The PDK used here is IHP SG13G2 with a modified .lib file: the timing, capacitance and power values were changed, while the .lef, .gds and wire RC files are unchanged. All results below are for the modified .lib, and differ from what the original PDK gives.

===== src/rtl/mastermind_scoreboard_if.sv =====
// ---------------------------------------------------------------------------
// mastermind_scoreboard_if
//
// Purpose: bundles the signals between the Mastermind scoring datapath and
// control (the master) and the scoreboard (the slave).
//
// Handshake: result_valid is a one-cycle qualifier with no back-pressure.
// A result is taken on the rising edge where result_valid is high only when
// accept_guess is high in that cycle. Pulses while accept_guess is low are
// dropped. new_game is a one-cycle pulse that is always taken, and it takes
// priority over a result_valid in the same cycle.
//
// Master -> slave : result_valid, red, white, guess, new_game, hist_sel
// Slave -> master : accept_guess, game_state, guess_count, last_red,
//                   last_white, hist_guess, hist_red, hist_white,
//                   hist_valid, blink, err
// ---------------------------------------------------------------------------
interface mastermind_scoreboard_if;
  logic        result_valid;
  logic [2:0]  red;
  logic [2:0]  white;
  logic [11:0] guess;
  logic        new_game;
  logic [3:0]  hist_sel;

  logic        accept_guess;
  logic [1:0]  game_state;
  logic [3:0]  guess_count;
  logic [2:0]  last_red;
  logic [2:0]  last_white;
  logic [11:0] hist_guess;
  logic [2:0]  hist_red;
  logic [2:0]  hist_white;
  logic        hist_valid;
  logic        blink;
  logic        err;

  modport master (
    output result_valid, red, white, guess, new_game, hist_sel,
    input  accept_guess, game_state, guess_count, last_red, last_white,
           hist_guess, hist_red, hist_white, hist_valid, blink, err
  );

  modport slave (
    input  result_valid, red, white, guess, new_game, hist_sel,
    output accept_guess, game_state, guess_count, last_red, last_white,
           hist_guess, hist_red, hist_white, hist_valid, blink, err
  );
endinterface


===== src/rtl/mastermind_scoreboard.sv =====
// ---------------------------------------------------------------------------
// mastermind_scoreboard
//
// Purpose: takes each scored guess from the Mastermind datapath, counts
// guesses, decides win or loss, and keeps a history of every guess in the
// current game. It also drives a blink signal for the HEX display while the
// game is over.
//
// Ports:
//   clk     - system clock, rising edge
//   resetn  - asynchronous active-low reset
//   bus     - mastermind_scoreboard_if.slave (see the interface for the
//             signal list and the result_valid/accept_guess handshake)
//
// Parameters:
//   MAX_GUESSES - guesses allowed per game (2..15)
//   BLINK_DIV   - clk cycles per blink half-period in WON/LOST (>= 2)
//
// game_state is the raw FSM state register (0 PLAY, 1 WON, 2 LOST), so
// checkers can observe the FSM directly.
// ---------------------------------------------------------------------------
module mastermind_scoreboard #(
  parameter int unsigned MAX_GUESSES = 8,
  parameter int unsigned BLINK_DIV   = 25000000
) (
  input logic                    clk,
  input logic                    resetn,
  mastermind_scoreboard_if.slave bus
);

  typedef enum logic [1:0] {
    PLAY = 2'd0,
    WON  = 2'd1,
    LOST = 2'd2
  } state_t;

  localparam int unsigned        CW      = (BLINK_DIV > 2) ? $clog2(BLINK_DIV) : 1;
  localparam logic [CW-1:0]      CNT_MAX = CW'(BLINK_DIV - 1);
  localparam logic [CW-1:0]      CNT_ONE = CW'(1);
  localparam logic [4:0]         MAX5    = 5'(MAX_GUESSES);

  // History entry layout: {guess[11:0], red[2:0], white[2:0]}
  localparam int unsigned        EW      = 18;

  state_t        state;
  logic [3:0]    count;
  logic [2:0]    lred;
  logic [2:0]    lwhite;
  logic [EW-1:0] hist_mem [MAX_GUESSES];
  logic [CW-1:0] blink_cnt;
  logic          blink_q;
  logic          err_q;

  // Sum is formed 4 bits wide so that e.g. 5 + 4 cannot wrap into range.
  logic [3:0]    peg_sum;
  logic          take_result;
  logic          good_result;
  logic          bad_result;
  logic          last_slot;

  assign peg_sum     = {1'b0, bus.red} + {1'b0, bus.white};
  assign take_result = bus.result_valid && (state == PLAY) && !bus.new_game;
  assign good_result = take_result && (peg_sum <= 4'd4);
  assign bad_result  = take_result && (peg_sum > 4'd4);
  assign last_slot   = (({1'b0, count} + 5'd1) == MAX5);

  always_ff @(posedge clk or negedge resetn) begin
    if (!resetn) begin
      state     <= PLAY;
      count     <= '0;
      lred      <= '0;
      lwhite    <= '0;
      blink_cnt <= '0;
      blink_q   <= 1'b0;
      err_q     <= 1'b0;
      for (int i = 0; i < int'(MAX_GUESSES); i++) begin
        hist_mem[i] <= '0;
      end
    end else if (bus.new_game) begin
      // History is left in place; guess_count = 0 masks it on readback.
      state     <= PLAY;
      count     <= '0;
      lred      <= '0;
      lwhite    <= '0;
      blink_cnt <= '0;
      blink_q   <= 1'b0;
      err_q     <= 1'b0;
    end else begin
      case (state)
        PLAY: begin
          blink_cnt <= '0;
          blink_q   <= 1'b0;
          if (good_result) begin
            for (int i = 0; i < int'(MAX_GUESSES); i++) begin
              if (count == 4'(i)) begin
                hist_mem[i] <= {bus.guess, bus.red, bus.white};
              end
            end
            count  <= count + 4'd1;
            lred   <= bus.red;
            lwhite <= bus.white;
            // A win on the final allowed guess is still a win.
            if (bus.red == 3'd4) begin
              state <= WON;
            end else if (last_slot) begin
              state <= LOST;
            end
          end
          if (bad_result) begin
            err_q <= 1'b1;
          end
        end
        WON, LOST: begin
          // Counter starts from 0 on entry, so the first toggle lands
          // exactly BLINK_DIV edges after the state change.
          if (blink_cnt == CNT_MAX) begin
            blink_cnt <= '0;
            blink_q   <= ~blink_q;
          end else begin
            blink_cnt <= blink_cnt + CNT_ONE;
          end
        end
        default: begin
          state <= PLAY;
        end
      endcase
    end
  end

  // Combinational history readback; entries beyond guess_count read as 0.
  logic          rd_valid;
  logic [EW-1:0] rd_entry;

  always_comb begin
    rd_valid = (bus.hist_sel < count) && ({1'b0, bus.hist_sel} < MAX5);
    rd_entry = '0;
    for (int i = 0; i < int'(MAX_GUESSES); i++) begin
      if (rd_valid && (bus.hist_sel == 4'(i))) begin
        rd_entry = hist_mem[i];
      end
    end
  end

  assign bus.accept_guess = (state == PLAY);
  assign bus.game_state   = state;
  assign bus.guess_count  = count;
  assign bus.last_red     = lred;
  assign bus.last_white   = lwhite;
  assign bus.hist_guess   = rd_entry[17:6];
  assign bus.hist_red     = rd_entry[5:3];
  assign bus.hist_white   = rd_entry[2:0];
  assign bus.hist_valid   = rd_valid;
  assign bus.blink        = blink_q;
  assign bus.err          = err_q;

endmodule


===== src/flat_wrapper.sv =====
// flat-port wrapper written by rule: the top's interface ports become plain ports
module mastermind_scoreboard_flat 
#(
  parameter int unsigned MAX_GUESSES = 8,
  parameter int unsigned BLINK_DIV   = 25000000
)
  (clk, resetn, bus_result_valid, bus_red, bus_white, bus_guess, bus_new_game, bus_hist_sel, bus_accept_guess, bus_game_state, bus_guess_count, bus_last_red, bus_last_white, bus_hist_guess, bus_hist_red, bus_hist_white, bus_hist_valid, bus_blink, bus_err);
  mastermind_scoreboard_if bus_i ();
  input logic clk;
  input logic resetn;
  input wire logic [$bits(bus_i.result_valid)-1:0] bus_result_valid;
  input wire logic [$bits(bus_i.red)-1:0] bus_red;
  input wire logic [$bits(bus_i.white)-1:0] bus_white;
  input wire logic [$bits(bus_i.guess)-1:0] bus_guess;
  input wire logic [$bits(bus_i.new_game)-1:0] bus_new_game;
  input wire logic [$bits(bus_i.hist_sel)-1:0] bus_hist_sel;
  output wire logic [$bits(bus_i.accept_guess)-1:0] bus_accept_guess;
  output wire logic [$bits(bus_i.game_state)-1:0] bus_game_state;
  output wire logic [$bits(bus_i.guess_count)-1:0] bus_guess_count;
  output wire logic [$bits(bus_i.last_red)-1:0] bus_last_red;
  output wire logic [$bits(bus_i.last_white)-1:0] bus_last_white;
  output wire logic [$bits(bus_i.hist_guess)-1:0] bus_hist_guess;
  output wire logic [$bits(bus_i.hist_red)-1:0] bus_hist_red;
  output wire logic [$bits(bus_i.hist_white)-1:0] bus_hist_white;
  output wire logic [$bits(bus_i.hist_valid)-1:0] bus_hist_valid;
  output wire logic [$bits(bus_i.blink)-1:0] bus_blink;
  output wire logic [$bits(bus_i.err)-1:0] bus_err;
  assign bus_i.result_valid = bus_result_valid;
  assign bus_i.red = bus_red;
  assign bus_i.white = bus_white;
  assign bus_i.guess = bus_guess;
  assign bus_i.new_game = bus_new_game;
  assign bus_i.hist_sel = bus_hist_sel;
  assign bus_accept_guess = bus_i.accept_guess;
  assign bus_game_state = bus_i.game_state;
  assign bus_guess_count = bus_i.guess_count;
  assign bus_last_red = bus_i.last_red;
  assign bus_last_white = bus_i.last_white;
  assign bus_hist_guess = bus_i.hist_guess;
  assign bus_hist_red = bus_i.hist_red;
  assign bus_hist_white = bus_i.hist_white;
  assign bus_hist_valid = bus_i.hist_valid;
  assign bus_blink = bus_i.blink;
  assign bus_err = bus_i.err;
  mastermind_scoreboard #(.MAX_GUESSES(MAX_GUESSES), .BLINK_DIV(BLINK_DIV)) u_core (.clk(clk), .resetn(resetn), .bus(bus_i));
endmodule

===== config.mk =====
export PLATFORM = ihp-sg13g2
export DESIGN_NAME = mastermind_scoreboard_flat
export DESIGN_NICKNAME = d
export VERILOG_FILES = /design/src/rtl/mastermind_scoreboard_if.sv /design/src/rtl/mastermind_scoreboard.sv /design/src/flat_wrapper.sv
export SDC_FILE = /design/constraint.sdc
export NUM_CORES = 1
export LEC_CHECK = 0
export BUFFER_PORTS_ARGS = -buffer_cell sg13g2_buf_2
export CAP_MARGIN = 30
export CORE_MARGIN = 25
export CORE_UTILIZATION = 65
export DETAILED_ROUTE_END_ITERATION = 6
export GPL_ROUTABILITY_DRIVEN = 0
export HOLD_SLACK_MARGIN = 0.06
export LIB_FILES = /design/modified/sg13g2_stdcell_typ_1p20V_25C.lib
export PLACE_DENSITY = 0.91
export SETUP_SLACK_MARGIN = 0.2
export SLEW_MARGIN = 5
export SYNTH_ARGS = -nofsm -noshare
export SYNTH_HDL_FRONTEND = slang
export SYNTH_SLANG_ARGS = --single-unit

===== constraint.sdc =====
create_clock -name clk -period 5.13 [get_ports clk]
set_input_delay 0.513 -clock clk [delete_from_list [all_inputs] [get_ports clk]]
set_output_delay 0.513 -clock clk [all_outputs]
set_load 0.02 [all_outputs]

===== ihp-sg13g2_excerpts/config.mk =====
# Some lines of ihp-sg13g2/config.mk
# A value set with ?= is a default, which the design's own settings replace.
export DONT_USE_CELLS += \
sg13g2_lgcp_1 \
sg13g2_sighold \
sg13g2_slgcp_1 \
sg13g2_dfrbp_2
export MIN_ROUTING_LAYER    ?= Metal2
export MAX_ROUTING_LAYER    ?= Metal5

===== ihp-sg13g2_excerpts/tech.lef =====
# Some lines of ihp-sg13g2/lef/sg13g2_tech.lef
LAYER Metal1
  TYPE ROUTING ;
  DIRECTION HORIZONTAL ;
  PITCH 0.42 ;
  WIDTH 0.16 ;
END Metal1
LAYER Metal2
  TYPE ROUTING ;
  DIRECTION VERTICAL ;
  PITCH 0.48 ;
  WIDTH 0.20 ;
END Metal2
LAYER Metal3
  TYPE ROUTING ;
  DIRECTION HORIZONTAL ;
  PITCH 0.42 ;
  WIDTH 0.20 ;
END Metal3
LAYER Metal4
  TYPE ROUTING ;
  DIRECTION VERTICAL ;
  PITCH 0.48 ;
  WIDTH 0.20 ;
END Metal4
LAYER Metal5
  TYPE ROUTING ;
  DIRECTION HORIZONTAL ;
  PITCH 0.42 ;
  WIDTH 0.20 ;
END Metal5
# Some lines of ihp-sg13g2/lef/sg13g2_stdcell.lef
SITE CoreSite
  CLASS CORE ;
  SIZE 0.48 BY 3.78 ;
END CoreSite

===== ihp-sg13g2_excerpts/setRC.tcl =====
# Some lines of ihp-sg13g2/setRC.tcl
# kohm/um and pF/um, for estimates until the routed wires are extracted.
set_layer_rc -layer Metal2 -resistance 2.53519E-03 -capacitance 1.69121E-04
set_layer_rc -layer Metal3 -resistance 1.54329E-03 -capacitance 1.82832E-04
set_layer_rc -layer Metal4 -resistance 6.31424E-04 -capacitance 1.66454E-04
set_layer_rc -layer Metal5 -resistance 6.84051E-04 -capacitance 8.57431E-05
set_wire_rc -signal -resistance 2.07259E-03 -capacitance 1.73072E-04
set_wire_rc -clock -resistance 2.48603E-03 -capacitance 1.44812E-04

===== ihp-sg13g2_excerpts/modified/cells.lib =====
/* modified .lib: these are not the original PDK's values */
/* An excerpt, not the whole library; the values are the modified ones that the flow read. It holds,
   for a selection of cell families, the type with the most instances after synthesis (run 1). It
   also covers part of the worst setup path after layout (run 1). Delay tables are given for some
   arcs of that path, cut to the rows and columns near its slews and loads. Where several tables fit
   an arc's edges, the slowest sets its delay; tables that set no delay on this path are left out.
   The other tables are samples, cut to their first index points. Everything else is left out. */
/* /design/modified/sg13g2_stdcell_typ_1p20V_25C.lib (modified) */
library (sg13g2_stdcell_typ_1p20V_25C) {
  delay_model : table_lookup;
  capacitive_load_unit (1,pf);
  leakage_power_unit : "1pW";
  time_unit : "1ns";
  voltage_unit : "1V";
  nom_voltage : 1.2;
  power_lut_template (POWER_7x7ds1) {
    variable_1 : input_transition_time;
    variable_2 : total_output_net_capacitance;
  }
  lu_table_template (TIMING_DELAY_7x7ds1) {
    variable_1 : input_net_transition;
    variable_2 : total_output_net_capacitance;
  }
  power_lut_template (passive_POWER_7x1ds1) {
    variable_1 : input_transition_time;
  }
  cell (sg13g2_a21o_1) {
    area : 12.7008;
    pin (X) {
      direction : "output";
      function : "((A1*A2)+B1)";
      timing () {
        related_pin : "B1";
        timing_sense : positive_unate;
        timing_type : combinational;
        when : "(A1 * !A2)";
        cell_rise (TIMING_DELAY_7x7ds1) {
          index_1 ("0.174, 0.3294, 0.6408");
          index_2 ("0.001, 0.0234");
          values ( \
            "0.15689, 0.258654", \
            "0.199887, 0.308546", \
            "0.258713, 0.381633" \
          );
        }
      }
    }
    pin (A1) {
      direction : "input";
      capacitance : 0.00279911;
    }
    pin (A2) {
      direction : "input";
      capacitance : 0.00289156;
    }
    pin (B1) {
      direction : "input";
      capacitance : 0.00271058;
    }
  }
  cell (sg13g2_a22oi_1) {
    area : 10.8486;
    cell_leakage_power : 79.153;
    pin (Y) {
      direction : "output";
      function : "!((A1*A2)+(B1*B2))";
    }
    pin (A1) {
      direction : "input";
      capacitance : 0.00319672;
    }
    pin (A2) {
      direction : "input";
      capacitance : 0.00318856;
    }
    pin (B1) {
      direction : "input";
      capacitance : 0.00312901;
    }
    pin (B2) {
      direction : "input";
      capacitance : 0.00310585;
    }
  }
  cell (sg13g2_and2_1) {
    area : 9.072;
    cell_leakage_power : 89.4465;
    pin (X) {
      direction : "output";
      function : "(A*B)";
      timing () {
        related_pin : "A";
        timing_sense : positive_unate;
        timing_type : combinational;
        cell_rise (TIMING_DELAY_7x7ds1) {
          index_1 ("0.3294, 0.6408");
          index_2 ("0.0234, 0.039, 0.0648");
          values ( \
            "0.240804, 0.287901, 0.365039", \
            "0.291641, 0.338623, 0.415466" \
          );
        }
      }
    }
    pin (A) {
      direction : "input";
      capacitance : 0.00325448;
    }
    pin (B) {
      direction : "input";
      capacitance : 0.00324623;
    }
  }
  cell (sg13g2_buf_1) {
    area : 7.2576;
    cell_leakage_power : 55.1585;
    pin (X) {
      direction : "output";
      function : "A";
      timing () {
        related_pin : "A";
        timing_sense : positive_unate;
        timing_type : combinational;
        cell_rise (TIMING_DELAY_7x7ds1) {
          index_1 ("0.0966, 0.174, 0.3294");
          index_2 ("0.0234, 0.039, 0.0648");
          values ( \
            "0.201458, 0.260381, 0.357332", \
            "0.230552, 0.289363, 0.386477", \
            "0.27365, 0.332351, 0.429026" \
          );
        }
      }
    }
    pin (A) {
      direction : "input";
      capacitance : 0.0027387;
    }
  }
  cell (sg13g2_buf_2) {
    area : 9.072;
    pin (X) {
      direction : "output";
      function : "A";
      timing () {
        related_pin : "A";
        timing_sense : positive_unate;
        timing_type : combinational;
        cell_fall (TIMING_DELAY_7x7ds1) {
          index_1 ("0.0186, 0.0966, 0.174");
          index_2 ("0.001, 0.0468, 0.078");
          values ( \
            "0.0824144, 0.165467, 0.212903", \
            "0.131394, 0.216201, 0.263752", \
            "0.163596, 0.250974, 0.298732" \
          );
        }
      }
    }
    pin (A) {
      direction : "input";
      capacitance : 0.0031693;
    }
  }
  cell (sg13g2_dfrbpq_1) {
    area : 48.9888;
    cell_leakage_power : 250.153;
    pin (Q) {
      direction : "output";
      function : "IQ";
      timing () {
        related_pin : "CLK";
        timing_sense : non_unate;
        timing_type : rising_edge;
        cell_fall (TIMING_DELAY_7x7ds1) {
          index_1 ("0.0186, 0.0966");
          index_2 ("0.039, 0.0648");
          values ( \
            "0.35341, 0.436246", \
            "0.408324, 0.491116" \
          );
        }
      }
    }
    pin (CLK) {
      direction : "input";
      capacitance : 0.00318513;
      internal_power () {
        rise_power (passive_POWER_7x1ds1) {
          index_1 ("0.0186, 0.0966");
          values ( \
            "0.0100526, 0.00970106" \
          );
        }
      }
    }
    pin (D) {
      direction : "input";
      capacitance : 0.00163256;
    }
    pin (RESET_B) {
      direction : "input";
      capacitance : 0.00584966;
    }
    ff (IQ,IQN) {
      clear : "RESET_B'";
      clocked_on : "CLK";
      next_state : "D";
    }
  }
  cell (sg13g2_inv_1) {
    area : 5.4432;
    cell_leakage_power : 30.2415;
    pin (Y) {
      direction : "output";
      function : "!(A)";
      timing () {
        related_pin : "A";
        timing_sense : negative_unate;
        timing_type : combinational;
        cell_rise (TIMING_DELAY_7x7ds1) {
          index_1 ("0.0186, 0.0966");
          index_2 ("0.001, 0.0234");
          values ( \
            "0.0347543, 0.143476", \
            "0.0673184, 0.215271" \
          );
        }
      }
    }
    pin (A) {
      direction : "input";
      capacitance : 0.00418648;
    }
  }
  cell (sg13g2_mux2_1) {
    area : 18.144;
    cell_leakage_power : 221.705;
    pin (X) {
      direction : "output";
      function : "(!S*A0)+(S*A1)";
      timing () {
        related_pin : "A0";
        timing_sense : positive_unate;
        timing_type : combinational;
        cell_rise (TIMING_DELAY_7x7ds1) {
          index_1 ("0.0186, 0.0966, 0.174");
          index_2 ("0.001, 0.0234");
          values ( \
            "0.0894269, 0.169364", \
            "0.129626, 0.209939", \
            "0.156981, 0.238305" \
          );
        }
      }
      internal_power () {
        related_pin : "S";
        rise_power (POWER_7x7ds1) {
          index_1 ("0.0186, 0.0966, 0.174");
          index_2 ("0.001, 0.0234");
          values ( \
            "0.0087137, 0.00907908", \
            "0.00862601, 0.00897286", \
            "0.00859606, 0.00887494" \
          );
        }
      }
    }
    pin (A0) {
      direction : "input";
      capacitance : 0.00297519;
    }
    pin (A1) {
      direction : "input";
      capacitance : 0.00308653;
    }
    pin (S) {
      direction : "input";
      capacitance : 0.00540383;
    }
  }
  cell (sg13g2_nand2_1) {
    area : 7.2576;
    cell_leakage_power : 49.5598;
    pin (Y) {
      direction : "output";
      function : "!(A*B)";
      timing () {
        related_pin : "A";
        timing_sense : negative_unate;
        timing_type : combinational;
        cell_rise (TIMING_DELAY_7x7ds1) {
          index_1 ("0.0186, 0.0966");
          index_2 ("0.001, 0.0234");
          values ( \
            "0.0268072, 0.102495", \
            "0.0515726, 0.152825" \
          );
        }
      }
    }
    pin (A) {
      direction : "input";
      capacitance : 0.00375171;
    }
    pin (B) {
      direction : "input";
      capacitance : 0.00387156;
    }
  }
  cell (sg13g2_nor2_1) {
    area : 7.2576;
    cell_leakage_power : 58.8757;
    pin (Y) {
      direction : "output";
      function : "!(A+B)";
      timing () {
        related_pin : "A";
        timing_sense : negative_unate;
        timing_type : combinational;
        cell_rise (TIMING_DELAY_7x7ds1) {
          index_1 ("0.0186, 0.0966, 0.174");
          index_2 ("0.001, 0.0234");
          values ( \
            "0.0406895, 0.167729", \
            "0.0636423, 0.197919", \
            "0.076114, 0.22426" \
          );
        }
      }
    }
    pin (A) {
      direction : "input";
      capacitance : 0.00349678;
    }
    pin (B) {
      direction : "input";
      capacitance : 0.00335692;
    }
  }
  cell (sg13g2_o21ai_1) {
    area : 9.072;
    cell_leakage_power : 62.0536;
    pin (Y) {
      direction : "output";
      function : "!((A1+A2)*B1)";
      timing () {
        related_pin : "B1";
        timing_sense : negative_unate;
        timing_type : combinational;
        when : "(!A1 * A2)";
        cell_fall (TIMING_DELAY_7x7ds1) {
          index_1 ("0.0186, 0.0966");
          index_2 ("0.001, 0.0234");
          values ( \
            "0.0515999, 0.211961", \
            "0.0867286, 0.278689" \
          );
        }
      }
      internal_power () {
        related_pin : "B1";
        rise_power (POWER_7x7ds1) {
          index_1 ("0.0186, 0.0966");
          index_2 ("0.001, 0.0234");
          values ( \
            "0.00163983, 0.00213711", \
            "0.00149133, 0.00190857" \
          );
        }
      }
    }
    pin (A1) {
      direction : "input";
      capacitance : 0.00451788;
    }
    pin (A2) {
      direction : "input";
      capacitance : 0.0044764;
    }
    pin (B1) {
      direction : "input";
      capacitance : 0.0043009;
    }
  }
  cell (sg13g2_or3_1) {
    area : 12.7008;
    cell_leakage_power : 87.7846;
    pin (X) {
      direction : "output";
      function : "(A+B+C)";
      timing () {
        related_pin : "A";
        timing_sense : positive_unate;
        timing_type : combinational;
        cell_rise (TIMING_DELAY_7x7ds1) {
          index_1 ("0.0186, 0.0966");
          index_2 ("0.001, 0.0234, 0.039");
          values ( \
            "0.0852144, 0.1745, 0.232197", \
            "0.139183, 0.22899, 0.286634" \
          );
        }
      }
    }
    pin (A) {
      direction : "input";
      capacitance : 0.00280177;
    }
    pin (B) {
      direction : "input";
      capacitance : 0.00272984;
    }
    pin (C) {
      direction : "input";
      capacitance : 0.00259533;
    }
  }
  cell (sg13g2_xnor2_1) {
    area : 14.5152;
    cell_leakage_power : 118.808;
    pin (Y) {
      direction : "output";
      function : "!(A^B)";
      timing () {
        related_pin : "A";
        timing_sense : non_unate;
        timing_type : combinational;
        cell_rise (TIMING_DELAY_7x7ds1) {
          index_1 ("0.0186, 0.0966");
          index_2 ("0.001, 0.0234, 0.039");
          values ( \
            "0.0630995, 0.216241, 0.320563", \
            "0.0950478, 0.253556, 0.3583" \
          );
        }
      }
    }
    pin (A) {
      direction : "input";
      capacitance : 0.00708346;
    }
    pin (B) {
      direction : "input";
      capacitance : 0.00641127;
    }
  }
}

(results with the modified .lib)
# [Cells and area after synthesis (run 1), for the excerpt's cell types]
[synth_cells_by_type] cell_type="dfrbpq_1" count=183 total_area_um2=8965.0
[synth_cells_by_type] cell_type="mux2_1" count=156 total_area_um2=2830.5
[synth_cells_by_type] cell_type="nand2_1" count=39 total_area_um2=283.0
[synth_cells_by_type] cell_type="nor2_1" count=37 total_area_um2=268.5
[synth_cells_by_type] cell_type="buf_1" count=34 total_area_um2=246.8
[synth_cells_by_type] cell_type="o21ai_1" count=33 total_area_um2=299.4
[synth_cells_by_type] cell_type="a22oi_1" count=27 total_area_um2=292.9
[synth_cells_by_type] cell_type="and2_1" count=24 total_area_um2=217.7
[synth_cells_by_type] cell_type="inv_1" count=24 total_area_um2=130.6
[synth_cells_by_type] cell_type="a21o_1" count=14 total_area_um2=177.8
[synth_cells_by_type] cell_type="buf_2" count=11 total_area_um2=99.8
[synth_cells_by_type] cell_type="xnor2_1" count=7 total_area_um2=101.6
[synth_cells_by_type] cell_type="or3_1" count=2 total_area_um2=25.4
[synth_cells_by_type] cell_type="other types (20)" count=174 total_area_um2=2434.9
[synth_cells_by_type] cell_type="total" count=765 total_area_um2=16373.9

# [Worst setup path after layout (run 1), arc by arc]
# Extracted parasitics: loads include the wires, and delays are computed at the effective capacitance, not at the whole load.
[layout_path_start] path_type="flip-flop to output port" launch_clk_at_ns=0.5721
[layout_path_arcs] cell_type="dfrbpq_1" pins="CLK->Q" edges="rise->fall" input_wire_delay_ns=0.0000 input_transition_ns=0.0408 fanout=7 load_pF=0.0437 cell_delay_ns=0.3836 t_out_ns=0.9558
[layout_path_arcs] cell_type="a221oi_1" pins="A1->Y" edges="fall->rise" input_wire_delay_ns=0.0009 input_transition_ns=0.2009 fanout=3 load_pF=0.0220 cell_delay_ns=0.5142 t_out_ns=1.4709
[layout_path_arcs] cell_type="and2_1" pins="A->X" edges="rise->rise" input_wire_delay_ns=0.0002 input_transition_ns=0.4829 fanout=4 load_pF=0.0244 cell_delay_ns=0.2685 t_out_ns=1.7396
[layout_path_arcs] cell_type="buf_1" pins="A->X" edges="rise->rise" input_wire_delay_ns=0.0001 input_transition_ns=0.1201 fanout=8 load_pF=0.0560 cell_delay_ns=0.3320 t_out_ns=2.0717
[layout_path_arcs] cell_type="buf_1" pins="A->X" edges="rise->rise" input_wire_delay_ns=0.0016 input_transition_ns=0.3136 fanout=8 load_pF=0.0410 cell_delay_ns=0.3351 t_out_ns=2.4084
[layout_path_arcs] cell_type="a21o_1" pins="B1->X" edges="rise->rise" input_wire_delay_ns=0.0009 input_transition_ns=0.2337 fanout=1 load_pF=0.0099 cell_delay_ns=0.2150 t_out_ns=2.6243
[layout_path_arcs] cell_type="o21ai_1" pins="B1->Y" edges="rise->fall" input_wire_delay_ns=0.0002 input_transition_ns=0.0825 fanout=1 load_pF=0.0067 cell_delay_ns=0.1277 t_out_ns=2.7521
[layout_path_arcs] cell_type="buf_2" pins="A->X" edges="fall->fall" input_wire_delay_ns=0.0001 input_transition_ns=0.1561 fanout=1 load_pF=0.0255 cell_delay_ns=0.2022 t_out_ns=2.9544
[layout_path_end] t_arrival_ns=2.9550 required_ns=4.6170 setup_slack_ns=1.6620

(results with the modified .lib)
==> qor.log, run 1 <==
[drt] post-route ant nets 0
[setup_path] start-to-end type of the worst setup path reg2out
[setup_path] CP max stage delay 510 ps
[clock_network] Clock Tree Buf Depth 3
[hold_path] worst hold path startpoint bus_white[2]
[floorplanning] area of the die 43600 um2
[timing] worst clock skew on the final layout 8.60 ps
[drt] length of routed Metal3 wiring 14000 um
[grt] total global routing overflow 0
[timing] final worst-path cycle share 67.6%
[clock_network] CTS-repair resized insts 0
[setup_path] Worst setup startpoint u_core.bus.guess_count[1]
[synthesis] synth warn 1
[clock_network] clock tree root driver cell buf_8
[placement] detailed-placement wirelength estimate 23700 um
[drt] DRT Metal2 WL 17500 um
[layout] antenna diode count 0
[drt] routed vias 6915
[synthesis] total nets after synthesis 791
[synthesis] register bit total from synthesis 183
[power_and_ir_drop] IR drop worst, VDD 0.00335 V
[timing] Highest Clock Rate 288 MHz
[layout] number of filler instances in the final layout 851
[clock_network] clock sink count 183
[layout] register cell area after layout 8960 um2
[floorplanning] count of inserted tapcells 0
[drt] Iter 0 DRT Violations 620
[placement] count of input and output buffers 59
[grt] pin count of the biggest net entering global routing 17
[hold_path] worst hold path class in2reg
[outcome] status complete, but fails checks
[timing] post-route minimum period 3470 ps
[synthesis] average footprint of a synthesized cell 21.4 um2
[grt] number of global-route vias before repair 7002
[layout] fraction of layout instances using a drive strength above 1 13.6%
[timing] number of max-slew violations in the final report 0
[timing] transition at the pin with the smallest max-transition slack 580 ps
[timing] setup tns final 0 ps
[outcome] failing checks max-fanout violations
[timing] number of max-fanout violations in the final report 1
[synthesis] synth unique cells 33
[clock_network] clock slew at the register clock pins of the worst setup and hold paths 40 ps
[layout] combined area of the multi-input logic cells 6470 um2
[floorplanning] I/O pin count 60
[placement] total placed cells including tap cells 844
[setup_path] worst reg2reg startpoint u_core.bus.game_state[0]
[timing] count of endpoints failing hold in the final timing report 0
[setup_path] arrival time reported for the critical path endpoint 2950 ps
[floorplanning] height of the chip 209 um
[setup_path] category of the worst setup path capture point output port
[drt] drt wl/cell 37.4 um
[grt] antenna violations before repair 0
[drt] router iterations before antenna repair 5
[clock_network] total CTS buffers 49
[drt] detailed-routed wire length on Metal4 2180 um
[setup_path] critical path launch point type flop
[clock_network] number of levels the H-tree was split into 5
[drt] total detailed-routing wirelength 33800 um
[synthesis] Post-Synthesis Cell Area 16400 um2
[power_and_ir_drop] Pwr per Cell Area 183 nW/um2
[clock_network] Clock Latency Late Sink 580 ps
[run] max-capacitance violation count 0
[layout] Area Growth Syn to Fin 11.9%
[clock_network] total setup buffers inserted after CTS 0
[timing] setup repair after global routing missed its margin false
[floorplanning] number of placement rows 41
[clock_network] hold-fix buffers at CTS 0
[floorplanning] CORE AREA 24500 um2
[layout] final non-filler cell total 902
[clock_network] clock tree from TritonCTS built
[setup_path] chain of cells forming the critical path a221oi_1, and2_1, buf_1, buf_1, a21o_1, o21ai_1, buf_2
[synthesis] gate count of the mapped netlist 765
[power_and_ir_drop] Leak Pwr 0.353 uW
[timing] Rel. slew slack 76.9%
[setup_path] most used cell, CP buf_1
[setup_path] worst-path fanout max 8
[setup_path] Critical-path top delay cell a221oi_1
[synthesis] share of the yosys chip area belonging to registers 54.8%
[drt] number of remaining DRC errors 0
[grt] wire length of the first global-routing pass 51700 um
[drt] per-cell via count in the routed design 7.67
[floorplanning] floorplan die width 209 um
[setup_path] required time at the endpoint of the critical path 4620 ps
[timing] # setup viols final 0
[grt] total track usage 10.4%
[floorplanning] initial cell density of the core 66.9%
[layout] number of nets in the finished design 921
[flip-flops by register name, indices dropped and copies added (netlist names)]
| register | flops |
|---|---|
| u_core.hist_mem | 144 |
| u_core.bus.last_white | 3 |
| u_core.bus.guess_count | 4 |
| u_core.bus.blink | 1 |
| u_core.bus.err | 1 |
| u_core.bus.game_state | 2 |
| u_core.bus.last_red | 3 |
| u_core.blink_cnt | 25 |
[cells by family after synthesis]
kind of cell / count (synthesis) / synth area share, %
xor+xnor: 13 / 1.15
buf+inv: 93 / 5.76
mux: 169 / 20.3
simple gates: 198 / 11.1
flops: 183 / 54.8
compound gates: 109 / 6.94
[metrics by stage]
step | hold WS, ps | util [%] | total power, uW | worst slack, ps | area (um2)
after global routing | 229 | 74.9 | 3430 | 1420 | 18300
after global placement | 427 | 68.4 | 1980 | 1960 | 16700
after detailed placement | 429 | 68.4 | 1990 | 1800 | 16700
after CTS | 233 | 74.9 | 3360 | 1690 | 18300
final | 258 | 74.9 | 3360 | 1660 | 18300
after floorplan | 413 | - | 1930 | 2690 | 16400
[final cells by class]
class                      instances  area share (%)
sequential                       183            48.9
clock buffer                      58            8.65
timing repair buffer             148            6.44
inverter                          24           0.713
multi-input combinational        489            35.3
[worst max-delay path, delay by kind of cell (launching register included)]
| family | cells | cell delay [ps] |
|---|---|---|
| AO/OA/AOI/OAI | 3 | 850 |
| buffers and inverters | 3 | 870 |
| flip-flops | 1 | 380 |
| AND/OR/NAND/NOR | 1 | 270 |
[report_power, final]
part / switching, uW / internal [uW] / total, uW
Sequential: 26.8 / 1820 / 1850
Clock: 512 / 872 / 1380
Combinational: 75.9 / 52.8 / 129
[Yosys cell counts (all sizes together)]
cell | n | area, um2
nand3b | 6 | 76.2
buf | 69 | 813
nor3 | 13 | 125
nand4 | 15 | 163
nand2 | 39 | 283
mux4 | 13 | 495
nor2b | 5 | 49.0
and4 | 3 | 43.5
a21oi | 26 | 236
a221oi | 9 | 131
nor2 | 37 | 269
a22oi | 27 | 293
nor4 | 8 | 120
inv | 24 | 131
xor2 | 6 | 87.1
mux2 | 156 | 2830
o21ai | 33 | 299
xnor2 | 7 | 102
a21o | 14 | 178
and2 | 24 | 218
or2 | 2 | 18.1
or3 | 2 | 25.4
dfrbpq | 183 | 8960
nand2b | 15 | 136
and3 | 7 | 88.9
nand3 | 22 | 200
[path summary, 6_finish.rpt]
path,slack [ps],cells past startpoint,endpoint
worst max-delay path,1660,7,bus_hist_guess[1]
worst min-delay path,260,3,u_core.bus.last_white[2]
worst max register to register,2430,8,u_core.hist_mem[78]
worst min register to register,440,1,u_core.hist_mem[46]
max in group asynchronous,3310,5,u_core.hist_mem[50]
min in group asynchronous,570,2,u_core.bus.guess_count[0]
[cell usage in the layout, fill, tap and decap left out]
| master | instances |
|---|---|
| mux2_1 | 156 |
| nand2b_1 | 15 |
| and2_1 | 24 |
| nor4_1 | 5 |
| and4_1 | 3 |
| nand4_1 | 15 |
| nor3_2 | 1 |
| xnor2_1 | 7 |
| and3_1 | 6 |
| nand3b_1 | 6 |
| mux4_1 | 13 |
| o21ai_1 | 33 |
| buf_8 | 33 |
| buf_16 | 16 |
| buf_2 | 68 |
| nor2b_2 | 1 |
| buf_1 | 89 |
| a221oi_1 | 9 |
| or3_1 | 2 |
| a22oi_1 | 27 |
| or2_1 | 2 |
| nand3_1 | 22 |
| and3_2 | 1 |
| inv_1 | 24 |
| xor2_1 | 6 |
| nor2_1 | 37 |
| nor4_2 | 3 |
| a21oi_1 | 26 |
| dfrbpq_1 | 183 |
| a21o_1 | 14 |
| nor2b_1 | 4 |
| nand2_1 | 39 |
| nor3_1 | 12 |
[metal layers]
layer / track usage, % / vias to the layer above / share of wire (%)
Metal1: - / 3147 / -
Metal3: 15.2 / 380 / 41
Metal2: 27.3 / 3375 / 52
Metal5: 0 / - / 0.17
Metal4: 0.492 / 13 / 6.5
(Power assumes the default switching activity.)
==> run 2, diff against run 1 <==
ABC_AREA = 1   (was not set)
CORE_UTILIZATION = 60   (was 65)
PLACE_DENSITY = 0.85   (was 0.91)
clock period = 3.2 ns   (was 5.13 ns; I/O delays follow)
(results with the modified .lib)
==> qor.log, run 2 <==
[layout] Area Growth Syn to Fin 14.1%
[synthesis] share of the yosys chip area belonging to registers 54.3% [-0.48 points]
[synthesis] cell types with the highest counts after synthesis 183 x dfrbpq_1, 183 x nor2_1, 170 x nand2_1
[placement] count of input and output buffers 59 [unchanged]
[clock_network] clock tree root driver cell buf_8
[floorplanning] CORE AREA 26800 um2 [+9.7%]
[grt] total global routing overflow 0 [unchanged]
[grt] number of global-route vias before repair 7850 [+12%]
[setup_path] setup slack on the worst flop-to-flop path 590 ps [-1840 ps]
[drt] routed vias 7969 [+15%]
[power_and_ir_drop] IR drop worst, VDD 0.00356 V [+6.2%]
[synthesis] cell accounting for the most synthesized area dfrbpq_1
[drt] Iter 0 DRT Violations 456 [-26%]
[floorplanning] count of inserted tapcells 0 [unchanged]
[synthesis] Post-Synthesis Cell Area 16500 um2 [+0.88%]
[setup_path] required time at the endpoint of the critical path 2880 ps [-1740 ps]
[layout] number of filler instances in the final layout 1218 [+43%]
[power_and_ir_drop] internal power consumption 4380 uW [+59%]
[setup_path] critical path launch point type flop
[setup_path] arrival time reported for the critical path endpoint 2510 ps [-440 ps]
[power_and_ir_drop] relative contribution of combinational cells to total power 3.6% [-0.2 points]
[synthesis] total nets after synthesis 1081 [+37%]
[grt] total track usage 9.90% [-0.51 points]
[drt] length of routed Metal3 wiring 14200 um [+1.6%]
[floorplanning] I/O pin count 60 [unchanged]
[timing] setup tns final 0 ps [unchanged]
[grt] pin count of the biggest net entering global routing 17 [unchanged]
[synthesis] most area-consuming cells after synthesis dfrbpq_1 54%, nor2_1 8.0%, nand2_1 7.5%
[hold_path] worst hold path class in2reg
[clock_network] number of levels the H-tree was split into 5 [unchanged]
[setup_path] worst-path fanout max 7 [-1]
[power_and_ir_drop] Net Switching 989 uW [+61%]
[drt] uppermost layer routed Metal5
[synthesis] share of cell area taken by muxes after synthesis 0% [-20 points]
[power_and_ir_drop] clock network fraction of total power 41.3% [about the same]
[layout] fraction of layout instances using a drive strength above 1 15.4% [+1.8 points]
[hold_path] hold worst-path end u_core.bus.last_white[0]
[layout] commonest non-fill, non-tap cells in the layout 183 x nor2_1, 179 x dfrbpq_1, 167 x nand2_1
[floorplanning] floorplan die width 216 um [+3.5%]
[timing] number of max-fanout violations in the final report 1 [unchanged]
[power_and_ir_drop] switching portion of total power 18.4% [+0.13 points]
[timing] transition at the pin with the smallest max-transition slack 751 ps [+171 ps]
[drt] per-cell via count in the routed design 6.41 [-16%]
[floorplanning] area of the die 46600 um2 [+7.0%]
[synthesis] synth unique cells 28 [-15%]
[timing] worst clock skew on the final layout 10.8 ps [+2.23 ps]
[timing] post-route minimum period 2830 ps
[timing] Highest Clock Rate 353 MHz
[timing] setup repair after global routing missed its margin true
[placement] detailed-placement wirelength estimate 24500 um [+3.2%]
[hold_path] worst hold path startpoint bus_white[0]
[synthesis] gate count of the mapped netlist 1055 [+38%]
[clock_network] clock slew at the register clock pins of the worst setup and hold paths 40 ps [about the same]
[setup_path] chain of cells forming the critical path nand2_1, a21oi_2, nor2_1, nor3_2, buf_8, buf_4, nor2b_2, nand2_1, nand2_1, nor2_1, nand2_1, buf_2
[clock_network] clock sink count 183 [unchanged]
[setup_path] most used cell, CP nand2_1
[synthesis] combinational family with the most area after synthesis simple AND/OR/NAND/NOR gates
[synthesis] synth warn 1 [unchanged]
[grt] wire length of the first global-routing pass 53000 um [+2.6%]
[setup_path] Critical-path top delay cell dfrbpq_2
[clock_network] total CTS buffers 49 [unchanged]
[layout] most common cell after layout, fill and taps aside nor2_1
[setup_path] r2r endpoint u_core.hist_mem[89]
[synthesis] dominant register cell in the synthesized netlist dfrbpq_1
[grt] antenna violations before repair 0 [unchanged]
[setup_path] category of the worst setup path capture point output port
[layout] antenna diode count 0 [unchanged]
[clock_network] Clock Tree Buf Depth 3 [unchanged]
[timing] final worst-path cycle share 88.5%
[synthesis] average footprint of a synthesized cell 15.7 um2 [-27%]
[setup_path] worst reg2reg startpoint u_core.bus.game_state[0]
[setup_path] count of cells along the worst register-to-register path 8 [unchanged]
[run] max-capacitance violation count 0 [unchanged]
[drt] router iterations before antenna repair 5 [unchanged]
[drt] post-route ant nets 0 [unchanged]
[clock_network] Clock Latency Late Sink 580 ps [about the same]
[timing] crit path setup slack, layout 368 ps [-1290 ps]
[layout] max reg flops 144 [unchanged]
[outcome] status complete, but fails checks
[drt] total detailed-routing wirelength 34100 um [+0.85%]
[drt] drt wl/cell 27.4 um [-27%]
[power_and_ir_drop] Pwr per Cell Area 285 nW/um2 [+55%]
[synthesis] xor-xnor portion of the synthesized cell area 0.0879% [-1.1 points]
[outcome] failing checks max-fanout violations
[timing] count of endpoints failing hold in the final timing report 0 [unchanged]
[synthesis] register bit total from synthesis 183 [unchanged]
[layout] number of nets in the finished design 1262 [+37%]
[synthesis] simple logic cell fraction of the synthesized area 28.5% [+17 points]
[floorplanning] number of placement rows 43 [+4.9%]
[timing] # setup viols final 0 [unchanged]
[floorplanning] height of the chip 216 um [+3.5%]
[setup_path] start-to-end type of the worst setup path reg2out
[clock_network] clock tree from TritonCTS built
[drt] number of remaining DRC errors 0 [unchanged]
[drt] DRT Metal2 WL 17900 um [+1.9%]
[hold_path] worst hold path stage count 3 [unchanged]
[timing] Rel. slew slack 70.1% [-6.8 points]
[placement] dpl ws 467 ps [-1340 ps]
[setup_path] CP max stage delay 300 ps [-210 ps]
[power_and_ir_drop] Leak Pwr 0.399 uW [+13%]
[layout] register containing the most flip-flops in the final layout u_core.hist_mem
[timing] number of max-slew violations in the final report 0 [unchanged]
[synthesis] compound-cell area share of the yosys netlist 9.35% [+2.4 points]
[synthesis] area share of the leading cell type in the synthesized netlist 54.3% [-0.48 points]
[drt] detailed-routed wire length on Metal4 1940 um [-11%]
[power_and_ir_drop] fraction of power consumed by sequential logic 55.2% [+0.2 points]
[floorplanning] initial cell density of the core 61.5% [-5.4 points]
==> run 2: changes by cell type after synthesis, moves of 23 or more <==
cell,previous run,this run
nor2_1,37,183
nand2_1,39,170
and2_1,24,1
nor3_1,12,69
a22oi_1,27,0
buf_1,34,4
mux2_1,156,0
a21oi_1,26,117
nor2b_1,4,64
inv_1,24,67
nand3_1,22,46
==> run 2: power by group through the flow <==
stage	combinational, uW	clock (uW)	sequential, uW
2_1_floorplan	92.0	0	2980
3_3_place_gp	174	0	2990
3_5_place_dp	182	0	2990
4_1_cts	189	2220	2960
5_1_grt	213	2320	2960
6_report	192	2210	2960
==> run 2: metrics by stage <==
step,cells,hold WS (ps),utilization (%),power (uW),cell area (um2)
final,1243,121,70.2,5370,18900
after global routing,1243,99.6,70.2,5500,18900
after CTS,1234,84.4,69.8,5360,18700
after detailed placement,1166,404,63.3,3170,17000
after global placement,1166,394,63.3,3160,17000
after floorplan,1055,376,-,3080,16500
==> run 2: kinds of logic (layout without fill, tap and decap cells) <==
| kind of cell | Yosys count | in the layout |
|---|---|---|
| AND/OR/NAND/NOR | 577 | 577 |
| flip-flops | 183 | 183 |
| AO/OA/AOI/OAI | 169 | 169 |
| buffers and inverters | 125 | 313 |
| XOR/XNOR | 1 | 1 |
==> run 2: worst max path at each step <==
stage                                    from            endpoint
CTS                 u_core.bus.guess_count[1]  bus_hist_guess[11]
finish              u_core.bus.guess_count[1]   bus_hist_white[0]
global placement              bus_hist_sel[1]   bus_hist_guess[7]
floorplan           u_core.bus.guess_count[1]   bus_hist_guess[1]
detailed placement            bus_hist_sel[1]   bus_hist_guess[8]
global route        u_core.bus.guess_count[1]   bus_hist_guess[6]
==> run 2: area by class of cell <==
class,instances,area [um2],share of cell area [%]
repair buffers,180,1570,8.33
multi-input cells,747,6290,33.4
clock buffers,58,1590,8.41
inverters,75,434,2.30
flip-flops and latches,183,8970,47.6
==> run 2: routing by layer <==
metal,vias up,GRT usage [%]
Metal2,3734,25.5
Metal5,-,0
Metal1,3933,-
Metal3,297,14.7
Metal4,5,0.624
==> run 2: critical path: cells and delay by family (launching register included) <==
| family | cells | cell delay, ps |
|---|---|---|
| AND/OR/NAND/NOR | 8 | 980 |
| buffers and inverters | 3 | 510 |
| AO/OA/AOI/OAI | 1 | 150 |
| flip-flops | 1 | 300 |
==> run 2: timing repair <==
| item | CTS | global route |
|---|---|---|
| setup endpoints to repair | 18 | 18 |
| pin swaps | 0 | 1 |
| setup buffers | 2 | 9 |
| hold endpoints to repair | 8 | 0 |
| hold buffers | 8 | 0 |
| gates resized for setup | 7 | 15 |
